`src/rtl/idma_evt_tracker.sv`:
```
// idma_evt_tracker: per-direction outstanding-transfer tracking for an iDMA
// engine with drain-event pulses, sticky error/overflow flags and a
// wait-until-drained handshake for the core.
module idma_evt_tracker #(
    parameter int unsigned CNT_W = 4
) (
    input  logic             clk_i,
    input  logic             rst_ni,
    input  logic             clear_i,
    input  logic             axi2obi_start_i,
    input  logic             axi2obi_done_i,
    input  logic             axi2obi_error_i,
    input  logic             obi2axi_start_i,
    input  logic             obi2axi_done_i,
    input  logic             obi2axi_error_i,
    input  logic             wait_req_i,
    input  logic [1:0]       wait_dir_i,
    output logic             wait_ack_o,
    output logic             wait_err_o,
    output logic [CNT_W-1:0] axi2obi_cnt_o,
    output logic [CNT_W-1:0] obi2axi_cnt_o,
    output logic             axi2obi_evt_o,
    output logic             obi2axi_evt_o,
    output logic [1:0]       err_sticky_o,
    output logic [1:0]       ovf_sticky_o,
    input  logic [1:0]       err_clr_i
);

    localparam logic [CNT_W-1:0] CNT_MAX  = {CNT_W{1'b1}};
    localparam logic [CNT_W-1:0] CNT_ZERO = {CNT_W{1'b0}};
    localparam logic [CNT_W-1:0] CNT_ONE  = {{(CNT_W-1){1'b0}}, 1'b1};

    localparam logic [1:0] ST_IDLE = 2'd0;
    localparam logic [1:0] ST_WAIT = 2'd1;
    localparam logic [1:0] ST_ACK  = 2'd2;

    // Channel index 0 is AXI2OBI (L2->L1), index 1 is OBI2AXI (L1->L2).
    logic [1:0]            w_start;
    logic [1:0]            w_done;
    logic [1:0]            w_error;
    logic [1:0][CNT_W-1:0] w_cnt;
    logic [1:0]            w_evt;
    logic [1:0]            w_err_sticky;
    logic [1:0]            w_ovf_sticky;
    logic                  w_drained;

    logic [1:0]            r_state;
    logic [1:0]            r_dir;

    assign w_start = {obi2axi_start_i, axi2obi_start_i};
    assign w_done  = {obi2axi_done_i,  axi2obi_done_i};
    assign w_error = {obi2axi_error_i, axi2obi_error_i};

    genvar gi;
    generate
        for (gi = 0; gi < 2; gi++) begin : gen_ch
            logic [CNT_W-1:0] r_cnt;
            logic             r_evt;
            logic             r_err;
            logic             r_ovf;
            logic             w_cmpl;
            logic             w_inc;
            logic             w_dec;
            logic             w_ovf_set;

            // done and error in the same cycle are one completion
            assign w_cmpl    = w_done[gi] | w_error[gi];
            assign w_inc     = w_start[gi] & ~w_cmpl;
            assign w_dec     = w_cmpl & ~w_start[gi];
            assign w_ovf_set = (w_inc & (r_cnt == CNT_MAX)) |
                               (w_dec & (r_cnt == CNT_ZERO));

            // Counter, drain event and sticky flags; a set beats a same-cycle clear
            always_ff @(posedge clk_i) begin
                if (!rst_ni || clear_i) begin
                    r_cnt <= CNT_ZERO;
                    r_evt <= 1'b0;
                    r_err <= 1'b0;
                    r_ovf <= 1'b0;
                end else begin
                    if (w_inc && (r_cnt != CNT_MAX)) begin
                        r_cnt <= r_cnt + CNT_ONE;
                    end else if (w_dec && (r_cnt != CNT_ZERO)) begin
                        r_cnt <= r_cnt - CNT_ONE;
                    end
                    r_evt <= w_dec && (r_cnt == CNT_ONE);
                    r_err <= w_error[gi] | (r_err & ~err_clr_i[gi]);
                    r_ovf <= w_ovf_set   | (r_ovf & ~err_clr_i[gi]);
                end
            end

            assign w_cnt[gi]        = r_cnt;
            assign w_evt[gi]        = r_evt;
            assign w_err_sticky[gi] = r_err;
            assign w_ovf_sticky[gi] = r_ovf;
        end
    endgenerate

    // An unselected channel never holds the wait; dir 2'b00 drains immediately.
    assign w_drained = (~r_dir[0] | (w_cnt[0] == CNT_ZERO)) &
                       (~r_dir[1] | (w_cnt[1] == CNT_ZERO));

    // Wait handshake FSM: capture direction in IDLE, hold until drained, ack once
    always_ff @(posedge clk_i) begin
        if (!rst_ni || clear_i) begin
            r_state <= ST_IDLE;
            r_dir   <= 2'b00;
        end else begin
            case (r_state)
                ST_IDLE: begin
                    if (wait_req_i) begin
                        r_state <= ST_WAIT;
                        r_dir   <= wait_dir_i;
                    end
                end
                ST_WAIT: begin
                    if (w_drained) begin
                        r_state <= ST_ACK;
                    end
                end
                ST_ACK:  r_state <= ST_IDLE;
                default: r_state <= ST_IDLE;
            endcase
        end
    end

    assign wait_ack_o    = (r_state == ST_ACK);
    assign wait_err_o    = (r_state == ST_ACK) & |(r_dir & w_err_sticky);
    assign axi2obi_cnt_o = w_cnt[0];
    assign obi2axi_cnt_o = w_cnt[1];
    assign axi2obi_evt_o = w_evt[0];
    assign obi2axi_evt_o = w_evt[1];
    assign err_sticky_o  = w_err_sticky;
    assign ovf_sticky_o  = w_ovf_sticky;

endmodule
```
`config.mk`:
```
export PLATFORM = ihp-sg13g2
export DESIGN_NAME = idma_evt_tracker
export DESIGN_NICKNAME = d
export VERILOG_FILES = /design/src/rtl/idma_evt_tracker.sv
export SDC_FILE = /design/constraint.sdc
export NUM_CORES = 1
export LEC_CHECK = 0
export BUFFER_PORTS_ARGS = -buffer_cell sg13g2_buf_2
export CAP_MARGIN = 20
export CORE_AREA = 18 18 81 84
export DETAILED_ROUTE_END_ITERATION = 10
export DIE_AREA = 0 0 99 102
export GPL_ROUTABILITY_DRIVEN = 0
export PLACE_DENSITY = 0.78
export SLEW_MARGIN = 20
export SYNTH_ARGS = -nofsm -noshare
export SYNTH_HDL_FRONTEND = slang
export SYNTH_SLANG_ARGS = --single-unit
```
`constraint.sdc`:
```
create_clock -name clk_i -period 2 [get_ports clk_i]
set_input_delay 0.1 -clock clk_i [delete_from_list [all_inputs] [get_ports clk_i]]
set_output_delay 0.1 -clock clk_i [all_outputs]
set_load 0.1 [all_outputs]
```
# [Word level (Yosys, flattened, before mapping)]
# Cells that the tools add are included.
[classes] addsub=4 eq_ne=10 n_mux=7 n_bitwise=33 n_reduce_logical=18
[op_table] operator="2-to-1 mux 4 bit" count=4
[op_table] operator="bitwise AND 1 bit" count=14
[op_table] operator="OR 1 bit" count=10
[op_table] operator="adder 4 x 1 -> 4 bit, second input constant" count=2
[op_table] operator="== test 4 x 1 -> 1 bit, second input constant" count=2
[op_table] operator="== test 4 bit, second input constant" count=2
[op_table] operator="zero test 4 bit" count=2
[op_table] operator="!= test 4 bit, second input constant" count=2
[op_table] operator="inverter 1 bit" count=8
[op_table] operator="nonzero test 4 bit" count=2
[op_table] operator="subtractor 4 x 1 -> 4 bit, second input constant" count=2
[op_table] operator="logical AND 1 bit" count=6
[op_table] operator="2-to-1 mux 2 bit" count=2
[op_table] operator="!= test 2 bit, second input constant" count=2
[op_table] operator="case mux 2 bit (2 select lines)" count=1
[op_table] operator="AND reduction 2 bit" count=2
[op_table] operator="nonzero test 2 bit" count=2
[op_table] operator="bitwise AND 2 bit" count=1
[op_table] operator="== test 2 x 1 -> 1 bit, second input constant" count=1
[op_table] operator="== test 2 bit, second input constant" count=1
[op_table] operator="zero test 2 bit" count=1
[op_table] operator="OR reduction 2 bit" count=1
[op_table] operator="zero test 1 bit" count=1
[op_table] operator="logical OR 1 bit" count=1
[totals] ff_bits=18 inputBits=14 output_inout_bits=16 word_cells=82

# [Logic depth before layout (Yosys ltp)]
# Gate-level depths: netlist of the first run.
[logic_depth] word_depth=6 ltp_mapped=5 depth_no_buf=4

# [Least setup slack after synthesis of the first run]
# OpenSTA, ideal clock, no wires.
[synth_path] kind="reg2out" start="register r_dir[0]" end="output port wait_err_o" t_arrival_ns=1.174 slack_ns=0.726 stages_incl_launch_ff=3 path_buffers=0 cell_sequence="dfrbpq_1 > a22oi_1 > nor3_1"
[synth_between] elab_chain_len=3
[synth_rtl] item="start: declaration" line_no="48" text="logic [1:0] r_dir;"
[synth_rtl] item="start signal: assignment" line_no="113" text="r_dir <= wait_dir_i;"
[synth_rtl] item="bitwise AND 2 bit" line_no="128" text="assign wait_err_o = (r_state == ST_ACK) & |(r_dir & w_err_sticky);"
[synth_rtl] item="OR reduction 2 bit" line_no="128"
[synth_rtl] item="bitwise AND 1 bit" line_no="128"
[synth_rtl] item="end: declaration" line_no="19" text="output logic wait_err_o,"
# No other way between the ends.

# [Final worst setup path of the first run]
[layout_path] start="register gen_ch[0].r_cnt[0], in the netlist axi2obi_cnt_o[0]" end="register r_state[1]"
[layout_between] elab_chain_len=5
[layout_rtl] item="start: declaration" line_no="57" text="logic [CNT_W-1:0] r_cnt;"
[layout_rtl] item="start signal: assignment" line_no="82" text="r_cnt <= r_cnt + CNT_ONE;"
[layout_rtl] item="start signal: assignment" line_no="84" text="r_cnt <= r_cnt - CNT_ONE;"
[layout_rtl] item="zero test 4 bit" line_no="100" text="assign w_drained = (~r_dir[0] | (w_cnt[0] == CNT_ZERO)) &"
[layout_rtl] item="OR 1 bit" line_no="100"
[layout_rtl] item="bitwise AND 1 bit" line_no="100"
[layout_rtl] item="!= test 2 bit (no source line)"
[layout_rtl] item="AND reduction 2 bit (no source line)"
[layout_rtl] item="end signal: assignment" line_no="106" text="r_state <= ST_IDLE;"
[layout_rtl] item="end signal: assignment" line_no="112" text="r_state <= ST_WAIT;"
[layout_rtl] item="end signal: assignment" line_no="118" text="r_state <= ST_ACK;"
[layout_rtl] item="end: declaration" line_no="47" text="logic [1:0] r_state;"
# No other way between the ends.
# A chain may end at the register's enable or synchronous reset.

==> results of run 1 <==
## power groups by stage
| stage | registers [mW] | logic [mW] | clock network, mW |
|---|---|---|---|
| after detailed placement | 0.503 | 0.0685 | 0 |
| after floorplan | 0.506 | 0.0443 | 0 |
| final | 0.495 | 0.0699 | 0.133 |
| after CTS | 0.495 | 0.0690 | 0.139 |
| after global placement | 0.503 | 0.0667 | 0 |
| after global routing | 0.494 | 0.0765 | 0.158 |
## cells in the final DEF, fill, tap and decap left out, types with 5 or more instances in the layout
cell type / count
nand2b_1: 7
dfrbpq_1: 18
buf_2: 34
buf_1: 11
nor3_1: 9
tiehi: 18
nand2_1: 9
o21ai_1: 8
inv_1: 12
and2_1: 5
a21oi_1: 11
nor4_1: 5
and3_1: 5
nor2_1: 9
or2_1: 6
## worst reg2reg max path, stage delays in order (launching register included)
cell and delay (ns):
dfrbpq_1 0.19, buf_1 0.14, nor4_2 0.20, nand2b_1 0.11, and3_1 0.13, and3_1 0.13
## area by class of cell
type                            count  area [um2]  area share (%)
Timing Repair Buffer               40         343            14.0
Clock inverter                      2        10.9           0.446
Multi-Input combinational cell     98         976            40.0
Tie cell                           18         131            5.35
Inverter                           10        54.4            2.23
Clock buffer                        5        45.4            1.86
Sequential cell                    18         882            36.1
## through the flow
| step | hold slack [ns] | std cells | cell area (um2) |
|---|---|---|---|
| 2_1_floorplan | 0.195 | 153 | 2140 |
| 3_3_place_gp | 0.270 | 184 | 2390 |
| 3_5_place_dp | 0.275 | 184 | 2390 |
| 4_1_cts | 0.0644 | 191 | 2440 |
| 5_1_grt | 0.0527 | 191 | 2440 |
| 6_report | 0.0731 | 191 | 2440 |
## routing by layer
metal | vias to the layer above | share of wire [%] | wire (um)
Metal3 | 42 | 41 | 1670
Metal2 | 505 | 53 | 2180
Metal4 | 3 | 6.4 | 265
Metal1 | 580 | - | -
Metal5 | - | 0.29 | 12
## logic make-up (layout without fill, tap and decap cells)
logic type	Yosys count	in the layout	synth area share [%]
AND/OR/NAND/NOR	69	69	33.3
XOR/XNOR	1	1	0.719
flip-flops	18	18	43.7
buffers and inverters	19	57	7.64
other	1	18	0.359
AO/OA/AOI/OAI	28	28	14.3
## worst min-delay path by stage
stage / end / cells past startpoint / slack [ns] / from
6_report: r_dir[1] / 3 / 0.07 / wait_dir_i[1]
5_1_grt: r_dir[1] / 3 / 0.05 / wait_dir_i[1]
4_1_cts: r_dir[1] / 3 / 0.06 / wait_dir_i[1]
3_5_place_dp: axi2obi_evt_o / 1 / 0.28 / axi2obi_cnt_o[0]
3_3_place_gp: r_dir[1] / 3 / 0.27 / wait_dir_i[1]
2_1_floorplan: gen_ch[0].r_err / 2 / 0.19 / axi2obi_error_i
## state kept, by name, summed over array words and instances, names as in the netlist
signal,cells
axi2obi_cnt_o,4
axi2obi_evt_o,1
gen_ch.r_err,2
gen_ch.r_ovf,2
obi2axi_cnt_o,4
obi2axi_evt_o,1
r_dir,2
r_state,2
==> reports/results.ini, run 1 <==
[critical_path]
worstReg2RegEnd = r_state[1]
worstPathCellList = buf_1 -> nor4_2 -> nand2b_1 -> and3_1 -> and3_1
crit_required_ns = 2.07
slowest_delay_ns = 0.20
r2r_start = axi2obi_cnt_o[0]
endpoint = r_state[1]
worst-path-max-fanout = 8
r2r_cells = 5
path_depth = 5
slowest_stage = nor4_2
criticalPathCategory = reg2reg
cp-startpoint = axi2obi_cnt_o[0]
crit_family = simple AND/OR/NAND/NOR gates
r2r_slack_ns = 0.99
worstPathArrival_ns = 1.08
start_kind = flip-flop
cp.buffers_inverters = 1
path_common_cell = and3_1
end_kind = flip-flop

[power]
pwr-share-seq_pct = 70.9
switching_share_pct = 18.7
combPwrFrac_pct = 10.0
powerDensity_nw_per_um2 = 286
internal_power_uw = 568
finalPower_uw = 698
p_switching_uw = 130
irDropWorstVdd_v = 0.00240
pwr-share-clk_pct = 19.1
power.leakage_nw = 105

[synthesis]
netlist_instances = 136
synth.most_common_cell = dfrbpq_1
synth_seq_cells = 18
synth_cell_type_count = 28
syn_area_per_cell_um2 = 14.8
ys_top_cells_by_area = dfrbpq_1 (44%), a21oi_1 (4.9%), nor3_1 (4.0%)
ys_top_cells_by_count = dfrbpq_1 (18), a21oi_1 (11), inv_1 (10)
synthFlopType = dfrbpq_1
yosysWarnings = 1
yosys.area.top_type = dfrbpq_1
synth_top_area_share_pct = 43.7
ys_seq_area_share_pct = 43.7
syn_area_um2 = 2020

[cells_and_area]
drive_gt1_share_pct = 19.9
area_growth_pct = 20.9
diodes = 0
nFillCells = 236
fin_util_pct = 60.9
nNetsFinal = 205

[global_route]
antenna_found_initial = 0
metal4_usage_pct = 0.893
grt_use_metal3_pct = 8.55
metal2_usage_pct = 15.5
grt_pass1_wl_um = 6710
top_usage_layer = Metal2
grt_use_total_pct = 6.03
grt_max_degree = 9
overflow = 0
grt_pass1_vias = 1108

[routing]
drt_wl_total_um = 4130
antenna_left = 0
via_count = 1130
via_per_inst = 5.92
first_pass_iters = 4
drt_iter0_drc = 94
drc_errors = 0
wire_per_inst_um = 21.6

[floorplan]
die_area_um2 = 10100
tap_cells = 0
rows = 17
core_um2 = 4010
start_util_pct = 50.4
die_w_um = 99
die_y_um = 102
ios = 30

[clock_tree]
ctsHoldBuffers = 0
clk_path_buf_depth = 2
cts_root_buffer = buf_2
post_cts_resized = 0
clk_latency_ns = 0.19
postCtsSetupRepairBufs = 0
path_clk_slew_ns = 0.06
cts.sinks = 18
cts_tree = built
cts_buffers = 5
htreeDepth = 2

[run]
max-cap-violations = 0

[sta]
slew_headroom_pct = 88.3
min_period_ns = 1.01
fin_crit_sh_pct = 50.7
setup-violations-final = 0
final.setup.worst_slack_ns = 0.987
drv_fanout = 0
tns_ns = 0
slew_violations = 0
skew_ns = 0.00567
worstMarginPinSlew_ns = 0.293
rsz0062_at_grt = false
hold_viol_final = 0
max_clock_freq_ghz = 0.987

[place]
io_buffers = 29
detailedPlace.worstSlack_ns = 1.02
dp_hpwl_um = 3320

[status]
status = complete, no violations

[hold_path]
hold_class = in2reg

Power figures use the tool's default switching activity.
==> inputs of run 2 (changes only) <==
==> constraint.sdc (replaced) <==
create_clock -name clk_i -period 1 [get_ports clk_i]
set_input_delay 0.05 -clock clk_i [delete_from_list [all_inputs] [get_ports clk_i]]
set_output_delay 0.05 -clock clk_i [all_outputs]
set_load 0.1 [all_outputs]
==> run 2 against run 1 <==
Effect of this change: clock power grew 120%; clock skew rose by 0.0019 ns; utilization grew 2.3 points; worst hold slack worse by 0.055 ns; final cell count increased by 3.1%; count of clock-buffer cells in the layout grew 1; first-iteration DRC count is 19% lower; largest cell class unchanged; largest power group unchanged; highest routed layer is now Metal4.
==> reports/results.ini, run 2 (synthesized netlist as in run 1, its figures left out) <==
[critical_path]
worstPathCellList = nor4_2 -> nand2b_1 -> and3_1 -> and3_1
criticalPathCategory = reg2reg
crit_required_ns = 1.09
worst-path-max-fanout = 5
slowest_delay_ns = 0.22
end_kind = flip-flop
start_kind = flip-flop
path_common_cell = and3_1
worstPathArrival_ns = 1.00
slowest_stage = dfrbpq_2

[cells_and_area]
diodes = 0
layout_commonest_cell = buf_2
nNetsFinal = 210
area_growth_pct = 25.5
drive_gt1_share_pct = 24.9
final_cell_area_um2 = 2530
nFillCells = 218
layout_common_cells = buf_2 (34), tiehi (18), buf_1 (15)

[power]
irDropWorstVdd_v = 0.00519
power.leakage_nw = 103
powerDensity_nw_per_um2 = 563

[sta]
slew_headroom_pct = 90.2
setup-violations-final = 0
max_clock_freq_ghz = 1.09
fin_crit_sh_pct = 91.4
hold_viol_final = 0
rsz0062_at_grt = false
worstMarginPinSlew_ns = 0.247
skew_ns = 0.00760
fin_hold_ws_ns = 0.0180
min_period_ns = 0.914
final.setup.worst_slack_ns = 0.0857
drv_fanout = 0
slew_violations = 0

[global_route]
grt_max_degree = 9
grt_pass1_vias = 1134
antenna_found_initial = 0
overflow = 0
grt_pass1_wl_um = 6860
grt_use_total_pct = 6.20

[routing]
via_count = 1150
first_pass_iters = 4
antenna_left = 0
drt_wl_total_um = 4290
drt_iter0_drc = 76
wire_per_inst_um = 21.8
via_per_inst = 5.84
drc_errors = 0

[clock_tree]
clk_latency_ns = 0.20
cts_tree = built
cts.sinks = 18
htreeDepth = 2
cts_root_buffer = buf_2
clk_path_buf_depth = 2
path_clk_slew_ns = 0.06
postCtsSetupRepairBufs = 0
cts_buffers = 5

[place]
io_buffers = 29
place_area_um2 = 2440
detailedPlace.worstSlack_ns = 0.108
dp_hpwl_um = 3480

[status]
status = complete, no violations

[floorplan]
die_w_um = 99
die_area_um2 = 10100
start_util_pct = 50.4
tap_cells = 0
ios = 30
rows = 17
core_um2 = 4010
die_y_um = 102

[hold_path]
hold_class = in2reg

[run]
max-cap-violations = 0

## run 2: cell types whose count changed in the layout (fill, tap and decap cells not counted), sizes merged
cell         change
buf              +5
dlygate4sd3      +1
## run 2: worst paths after layout
| kind | end | slack (ns) | start | cells after the start |
|---|---|---|---|---|
| setup / recovery | r_state[1] | 0.09 | obi2axi_cnt_o[0] | 4 |
| hold / removal | r_dir[0] | 0.02 | wait_dir_i[0] | 3 |
| setup reg to reg | r_state[1] | 0.09 | obi2axi_cnt_o[0] | 4 |
| hold reg to reg | r_state[0] | 0.29 | r_state[1] | 1 |
## run 2: area by class of cell
type	instances	area (um2)	share of cell area, %
multi-input cells	98	994	39.2
clock buffers	6	52.6	2.08
flip-flops and latches	18	896	35.4
clock inverters	2	10.9	0.429
repair buffers	45	396	15.6
inverters	10	54.4	2.15
tie cells	18	131	5.15
## run 2: through the flow
step	power [mW]	util [%]	cells	setup TNS, ns
floorplan	1.10	-	153	-0.0272
global placement	1.14	60.8	188	0
detailed placement	1.15	60.8	188	0
CTS	1.43	62.4	196	0
global route	1.48	63.2	197	0
finish	1.43	63.2	197	0
## run 2: where the power goes
| part | internal [mW] | switching (mW) |
|---|---|---|
| Clock | 0.117 | 0.173 |
| Combinational | 0.0499 | 0.0959 |
| Sequential | 0.985 | 0.00722 |
## run 2: what timing repair did
| item | in CTS | in global routing |
|---|---|---|
| endpoints found under the setup margin | 0 | 2 |
| resized for setup | 0 | 2 |
| endpoints found under the hold margin | 0 | 1 |
| hold buffers | 0 | 1 |
## run 2: critical path: cells and delay by family (launching register included)
family	cells	cell delay, ns
flops	1	0.22
simple gates	4	0.58
## run 2: layer usage
metal / track usage, % / routed length (um) / share of wire [%]
Metal5: 0 / 0 / 0
Metal4: 0.705 / 244 / 5.7
Metal3: 8.62 / 1650 / 39
Metal2: 16.3 / 2390 / 56
==> inputs of run 3 (changes only) <==
--- a/config.mk
+++ b/config.mk
@@ -5,13 +5,13 @@
 export SDC_FILE = /design/constraint.sdc
 export NUM_CORES = 1
 export LEC_CHECK = 0
-export BUFFER_PORTS_ARGS = -buffer_cell sg13g2_buf_2
 export CAP_MARGIN = 20
 export CORE_AREA = 18 18 81 84
 export DETAILED_ROUTE_END_ITERATION = 10
 export DIE_AREA = 0 0 99 102
+export DONT_BUFFER_PORTS = 1
 export GPL_ROUTABILITY_DRIVEN = 0
-export PLACE_DENSITY = 0.78
+export PLACE_DENSITY = 0.69
 export SLEW_MARGIN = 20
 export SYNTH_ARGS = -nofsm -noshare
 export SYNTH_HDL_FRONTEND = slang
==> run 3 against run 2 <==
Effect of this change: worst hold slack better by 0.0021 ns; clock power down 2%; clock skew increased by 0.0039 ns; register-to-register slack better by 0.02 ns; maximum frequency up 2.5%; first-iteration DRC count shrank 25%; total power fell by 1.3%; count of clock-buffer cells in the layout stayed put; die area is the same; setup slack gained 0.022 ns; largest cell class unchanged.
==> reports/results.ini, run 3 (synthesized netlist as in run 1, its figures left out) <==
[sta]
drv_fanout = 0
min_period_ns = 0.892
slew_headroom_pct = 82.8
setup-violations-final = 0
fin_hold_ws_ns = 0.0202
skew_ns = 0.0115
max_clock_freq_ghz = 1.12
hold_viol_final = 0
fin_crit_sh_pct = 89.2
final.setup.worst_slack_ns = 0.108
tns_ns = 0
rsz0062_at_grt = false
worstMarginPinSlew_ns = 0.430
slew_violations = 0

[critical_path]
worst-path-max-fanout = 8
slowest_stage = dfrbpq_2
crit_required_ns = 0.95
worstPathCellList = buf_1 -> buf_1 -> buf_4
slowest_delay_ns = 0.21
end_kind = primary output
worstPathArrival_ns = 0.84
r2r_cells = 4
path_common_cell = buf_1
start_kind = flip-flop
criticalPathCategory = reg2out
r2r_slack_ns = 0.11

[routing]
wire_per_inst_um = 20.7
metal4_length_um = 81
antenna_left = 0
wl_metal2_um = 2280
drt_iter0_drc = 57
drt_wl_total_um = 3870
via_count = 1051
first_pass_iters = 4
drc_errors = 0
wl_metal3_um = 1510
via_per_inst = 5.62

[clock_tree]
clk_path_buf_depth = 2
cts.sinks = 18
postCtsSetupRepairBufs = 0
cts_tree = built
path_clk_slew_ns = 0.06
clk_latency_ns = 0.19
cts_buffers = 5
htreeDepth = 2
cts_root_buffer = buf_2

[place]
place_area_um2 = 2310
detailedPlace.worstSlack_ns = 0.0979
dp_hpwl_um = 3100
dp_cells = 172
io_buffers = 0

[cells_and_area]
nNetsFinal = 200
diodes = 0
seq_area_um2 = 896
nFillCells = 218
fin_cells = 187
final_cell_area_um2 = 2500
layout_commonest_cell = tiehi
multi_input_area_um2 = 994
fin_util_pct = 62.4
drive_gt1_share_pct = 17.1
layout_common_cells = tiehi (18), buf_2 (16), buf_1 (16)
area_growth_pct = 23.8

[floorplan]
core_um2 = 4010
die_w_um = 99
start_util_pct = 50.4
die_y_um = 102
die_area_um2 = 10100
tap_cells = 0
rows = 17
ios = 30

[power]
internal_power_mw = 1.15
pwr-share-seq_pct = 70.5
p_switching_uw = 259
pwr-share-clk_pct = 20.2
finalPower_mw = 1.41
combPwrFrac_pct = 9.3
irDropWorstVdd_v = 0.00744
switching_share_pct = 18.4
power.leakage_nw = 104
powerDensity_nw_per_um2 = 564

[status]
status = complete, no violations

[hold_path]
hold_class = in2reg
holdPathStages = 2

[global_route]
grt_pass1_wl_um = 6180
grt_use_total_pct = 5.58
grt_max_degree = 10
grt_pass1_vias = 1010
overflow = 0
antenna_found_initial = 0

[run]
max-cap-violations = 0

[run 3: cell count changes in the layout (fill, tap and decap cells not counted), sizes merged]
cell / before / now
dlygate4sd3: 1 / 7
buf: 50 / 34
[run 3: timing repair]
| item | CTS | global route |
|---|---|---|
| hold buffers | 6 | 1 |
| endpoints found under the setup margin | 0 | 2 |
| resized for setup | 0 | 2 |
| hold endpoints to repair | 6 | 1 |
[run 3: critical path: cells and delay by family (launching register included)]
family | cells | cell delay, ns
flops | 1 | 0.21
buf+inv | 3 | 0.45
[run 3: power groups by stage]
| stage | Sequential [mW] | Combinational (mW) | Clock (mW) |
|---|---|---|---|
| after global placement | 1.01 | 0.110 | 0 |
| after detailed placement | 1.01 | 0.112 | 0 |
| after CTS | 0.992 | 0.127 | 0.299 |
| after global routing | 0.991 | 0.142 | 0.334 |
| final | 0.993 | 0.131 | 0.285 |
| after floorplan | 1.01 | 0.0885 | 0 |
[run 3: layout make-up]
class	instances	share of cell area (%)
multi-input cells	98	39.8
flip-flops and latches	18	35.8
repair buffers	35	14.4
tie cells	18	5.22
inverters	10	2.18
clock buffers	6	2.10
clock inverters	2	0.435
[run 3: path summary, 6_finish.rpt]
check,from,end
worst max-delay path,axi2obi_cnt_o[2],axi2obi_cnt_o[2]
worst min-delay path,obi2axi_start_i,obi2axi_evt_o
worst max register to register,obi2axi_cnt_o[1],obi2axi_cnt_o[2]
worst min register to register,r_state[1],r_state[0]
[run 3: routing by layer]
metal   vias to the layer above  GRT usage, %  share of wire [%]
Metal5                        -             0                  0
Metal4                        0             0                2.1
Metal3                       26          7.88                 39
Metal2                      451          15.2                 59
Metal1                      574             -                  -
